### config.mk
export PLATFORM = asap7
export DESIGN_NAME = stream_fifo_flushable
export DESIGN_NICKNAME = d
export VERILOG_FILES = /design/src/rtl/stream_fifo_flushable.sv
export SDC_FILE = /design/constraint.sdc
export NUM_CORES = 1
export LEC_CHECK = 0
export BUFFER_PORTS_ARGS = -buffer_cell BUFx2_ASAP7_75t_R
export CORE_MARGIN = 2.5
export CORE_UTILIZATION = 58
export CORNER = BC
export CTS_CLUSTER_DIAMETER = 5
export DETAILED_ROUTE_END_ITERATION = 8
export PLACE_DENSITY = 0.81
export SYNTH_ARGS = -nofsm -noshare
export SYNTH_HDL_FRONTEND = slang
export SYNTH_SLANG_ARGS = --single-unit
### constraint.sdc
# times in ps, capacitances in fF
create_clock -name clk_i -period 215 [get_ports clk_i]
set_clock_uncertainty 20 [all_clocks]
set_input_delay 10.75 -clock clk_i [delete_from_list [all_inputs] [get_ports clk_i]]
set_output_delay 10.75 -clock clk_i [all_outputs]
set_load 0.5 [all_outputs]
### src/rtl/stream_fifo_flushable.sv
// Ready/valid stream FIFO with synchronous flush and power-of-two depth.
// Define STREAM_FIFO_FALL_THROUGH_EN to present an incoming beat on the output while empty.
module stream_fifo_flushable #(
  parameter int unsigned DATA_WIDTH = 8,
  parameter int unsigned DEPTH      = 4
) (
  input  logic                   clk_i,
  input  logic                   rst_i,
  input  logic                   flush_i,
  input  logic                   valid_i,
  output logic                   ready_o,
  input  logic [DATA_WIDTH-1:0]  data_i,
  output logic                   valid_o,
  input  logic                   ready_i,
  output logic [DATA_WIDTH-1:0]  data_o,
  output logic [$clog2(DEPTH):0] usage_o
);

  localparam int unsigned ADDR_W  = $clog2(DEPTH);
  localparam int unsigned USAGE_W = ADDR_W + 1;

  logic [DATA_WIDTH-1:0] mem_q [DEPTH];
  logic [ADDR_W-1:0]     wr_ptr_q, wr_ptr_d;
  logic [ADDR_W-1:0]     rd_ptr_q, rd_ptr_d;
  logic [USAGE_W-1:0]    usage_q, usage_d;
  logic                  empty, full;
  logic                  push, pop;
  logic                  store, drain;

  // Handshake decode and next-state computation.
  always_comb begin
    empty    = (usage_q == '0);
    full     = (usage_q == USAGE_W'(DEPTH));
    ready_o  = !full && !flush_i;
    valid_o  = !empty && !flush_i;
    data_o   = mem_q[rd_ptr_q];
`ifdef STREAM_FIFO_FALL_THROUGH_EN
    if (empty && valid_i && !flush_i) begin
      valid_o = 1'b1;
      data_o  = data_i;
    end
`endif
    push  = valid_i && ready_o && !flush_i;
    pop   = valid_o && ready_i && !flush_i;
    store = push;
    drain = pop;
`ifdef STREAM_FIFO_FALL_THROUGH_EN
    // An empty FIFO hands the beat straight through without touching storage.
    if (empty && push && pop) begin
      store = 1'b0;
      drain = 1'b0;
    end
`endif
    wr_ptr_d = store ? wr_ptr_q + ADDR_W'(1) : wr_ptr_q;
    rd_ptr_d = drain ? rd_ptr_q + ADDR_W'(1) : rd_ptr_q;
    unique case ({store, drain})
      2'b10:   usage_d = usage_q + USAGE_W'(1);
      2'b01:   usage_d = usage_q - USAGE_W'(1);
      default: usage_d = usage_q;
    endcase
    if (flush_i) begin
      wr_ptr_d = '0;
      rd_ptr_d = '0;
      usage_d  = '0;
    end
  end

  always_ff @(posedge clk_i) begin
    if (rst_i) begin
      wr_ptr_q <= '0;
      rd_ptr_q <= '0;
      usage_q  <= '0;
    end else begin
      wr_ptr_q <= wr_ptr_d;
      rd_ptr_q <= rd_ptr_d;
      usage_q  <= usage_d;
    end
  end

  // Storage is deliberately left unreset; data_o is qualified by valid_o.
  always_ff @(posedge clk_i) begin
    if (store && !rst_i) begin
      mem_q[wr_ptr_q] <= data_i;
    end
  end

  assign usage_o = usage_q;

endmodule
==> metrics.md <==
| Metric | Value |
|---|---|
| First-pass DRT Iterations | 4 |
| Kind of critical path | flip-flop to output port |
| Worst path cell trace | BUFx10 -> NAND2x1 -> OA211x2 -> AO21x1 -> BUFx2 |
| Post-route DRC | 0 |
| Pin count of the biggest net entering global routing | 33 |
| CP bufs+invs | 2 |
| CTS buffer count | 5 |
| Yosys reg bits | 41 |
| Area of the mapped netlist | 29.2 µm² |
| Hold-critical path depth | 5 |
| Layout area overhead | 22.1% |
| Hold Crit Start | data_i[7] |
| Die Footprint | 146 µm² |
| Clk Latency, worst-skew pair | 40 ps |
| DIE HEIGHT | 12.1 µm |
| Routed wire length per instance | 1.47 µm |
| Via count | 1997 |
| Most common cell in the netlist | DFFHQNx1 |
| Ranking of synthesized cells by area | DFFHQNx1 41%, NAND2x1 9.6%, OA21x2 8.4% |
| Seq/Total Area, Yosys | 41.0% |
| Tcrit/Tclk final | 98.3% |
| R2R Setup Slk | 9 ps |
| WL final | 505 µm |
| Net count after synthesis | 235 |
| Path depth of the worst reg2reg path | 7 |
| Compound-Gate Fraction of Synth Area | 23.2% |
| Core area | 47.4 µm² |
| Grt ovf | 0 |
| M3 wire length | 251 µm |
| Max_slew headroom | 87.2% |
| Reg-to-Reg Start | usage_o[0] |
| Fill cells | 246 |
| Clock root buffer | BUFx2 |
| Startpoint types | flip-flop |
| Combinational family with the most area after synthesis | compound AO/OA/AOI/OAI gates |
| Peak Freq | 4.73 GHz |
| Peak VDD IR | 5.13 mV |
| Postcts setup bufs | 0 |
| Max stage delay cell, worst path | DFFHQNx1 |
| Critical path capture point type | output port |
| Overall Global Routing Usage | 4.23% |
| Library cells used by synthesis | 26 |
| Pwr dens | 21000 mW/mm² |
| Clk sinks | 41 |
| Crit Path Max Fanout | 32 |
| HPWL after DPL | 348 µm |
| Number of global-route vias before repair | 1914 |
| H-Tree Depth | 2 |
| Required @ worst endpoint | 184 ps |
| CTS tree | built |
| Synth Flop Type | DFFHQNx1 |
| IO buf count | 25 |
| Post-synth top area share | 41.0% |
| Simple-gate share of the synthesized area | 22.3% |
| Placed Cells | 295 |
| Worst Hold Class | input pin to flip-flop |
| Final Core Density | 75.2% |
| Ys Warns | 1 |
| Ant. Diodes | 0 |
| Worst-margin pin slew | 41.0 ps |
| Clock-pin slew on the worst setup and hold paths | 29 ps |
| DIE WIDTH | 12.1 µm |
| Asr flop ratio synth | 0% |
| Routability Congestion | 0.498 |
| Status | completed |
| M2 Wirelength | 191 µm |
| M4 wire len | 39 µm |
| First-pass GRT wire length | 820 µm |
| Deepest clock path buffer count | 2 |
| Reg-to-reg endpoint | mem_q[2][7] |
| Max-slew violations | 0 |
| Via-to-Cell Ratio | 5.82 |
| Clock period minus worst slack | 211 ps |
| Hold Crit Endpoint | mem_q[3][7] |
| Number of setup violations in the final report | 0 |
| Nets | 305 |
| Lkg Pwr | 23.4 nW |
| Synth cell count leaders | 41 x DFFHQNx1, 32 x NAND2x1, 25 x AO21x1, 24 x INVx1, 24 x OA21x2 |
| Synth Instances | 222 |
| Syn_area_per_cell | 0.131 µm² |
| Adder-Cell Fraction of Synth Area | 0% |
| Starting Density | 61.6% |
| Final TNS setup | 0 ps |
| Ports | 26 |
| ANT nets after route | 0 |
| Non-Filler Instances | 343 |
| Share of cells above drive strength 1 | 45.4% |
| Xor/xnor cell area share of the yosys netlist | 2.20% |
| DR iter-0 viols | 64 |
| Total of max-cap violations | 0 |
| Top delay family on crit path | flip-flops |
| Worst path arrival time | 181 ps |
| Max Used Layer | M5 |
| Critical path's largest stage delay | 43 ps |
| Fin. Hold Viols | 0 |
| FP Rows | 25 |
| Cell taking the most area after synthesis | DFFHQNx1 |
[kinds of logic (layout without fill, tap and decap cells)]
logic type / after synthesis / after routing
compound gates: 66 / 66
simple gates: 72 / 72
buf+inv: 39 / 110
flops: 41 / 41
xor+xnor: 4 / 4
[layer usage]
| layer | GRT usage (%) | up-vias |
|---|---|---|
| M1 | - | 867 |
| M2 | 8.49 | 1024 |
| M3 | 8.54 | 83 |
| M4 | 1.83 | 23 |
| M5 | 1.65 | 0 |
| M6 | 0 | 0 |
| M7 | 0 | - |
[layout by cell type (no fill, tap or decap), drive strengths merged, types with 5 or more instances in the layout]
cell	n
OA21	24
INV	25
NOR2	18
OR3	5
OA211	9
NAND2	32
BUF	85
OR4	6
AND2	6
DFFHQN	41
AO21	27
[registers in the layout, summed over array words and instances (netlist names), named ones only]
| register | cells |
|---|---|
| mem_q | 32 |
| usage_o | 3 |
| rd_ptr_q | 2 |
| wr_ptr_q | 2 |
[what timing repair did]
action	in CTS	in global routing
resized for setup	2	3
setup endpoints to repair	8	8
hold endpoints to repair	41	4
hold buffers	38	2
[report_power, final]
group / leakage, nW / switching (mW) / total [mW] / internal, mW
logic: 16.4 / 0.0502 / 0.142 / 0.0923
registers: 5.86 / 0.0216 / 0.349 / 0.328
clock network: 1.13 / 0.0992 / 0.255 / 0.156
total: 23.4 / 0.171 / 0.747 / 0.576
[worst max-delay path by stage]
stage	start	end	slack, ps	cells past startpoint
final	flip-flop	data_o[3]	4	5
after global routing	flip-flop	data_o[3]	-2	5
after global placement	usage_o[0]	mem_q[2][7]	22	6
after CTS	flip-flop	data_o[0]	0.9	5
after floorplan	usage_o[1]	mem_q[1][6]	9	7
after detailed placement	usage_o[0]	mem_q[3][2]	21	6
[per-stage QoR]
step	worst slack (ps)	power (mW)	hold slack (ps)	instance area (µm²)
global placement	22.2	0.480	11.0	31.3
finish	3.71	0.747	1.32	35.6
detailed placement	20.5	0.481	10.9	31.3
CTS	0.869	0.748	0.552	35.4
floorplan	8.58	0.454	-5.67	29.2
global route	-2.38	0.767	0.0440	35.6
[worst register-to-register path, delay by kind of cell (launching register included)]
kind	cells	stage delay, ps
DFF	1	43
buffers and inverters	2	38
AOI/OAI and AO/OA	2	37
and+or+nand+nor	3	62
[area by class of cell]
type	instances	area, µm²	area share (%)
tap	50	1.46	4.09
timing repair buffer	77	5.90	16.6
clock buffer	8	1.27	3.56
sequential	41	12.0	33.6
multi-input combinational	142	13.9	39.1
inverter	25	1.11	3.11
No activity file was read; power rests on OpenSTA's default activity.
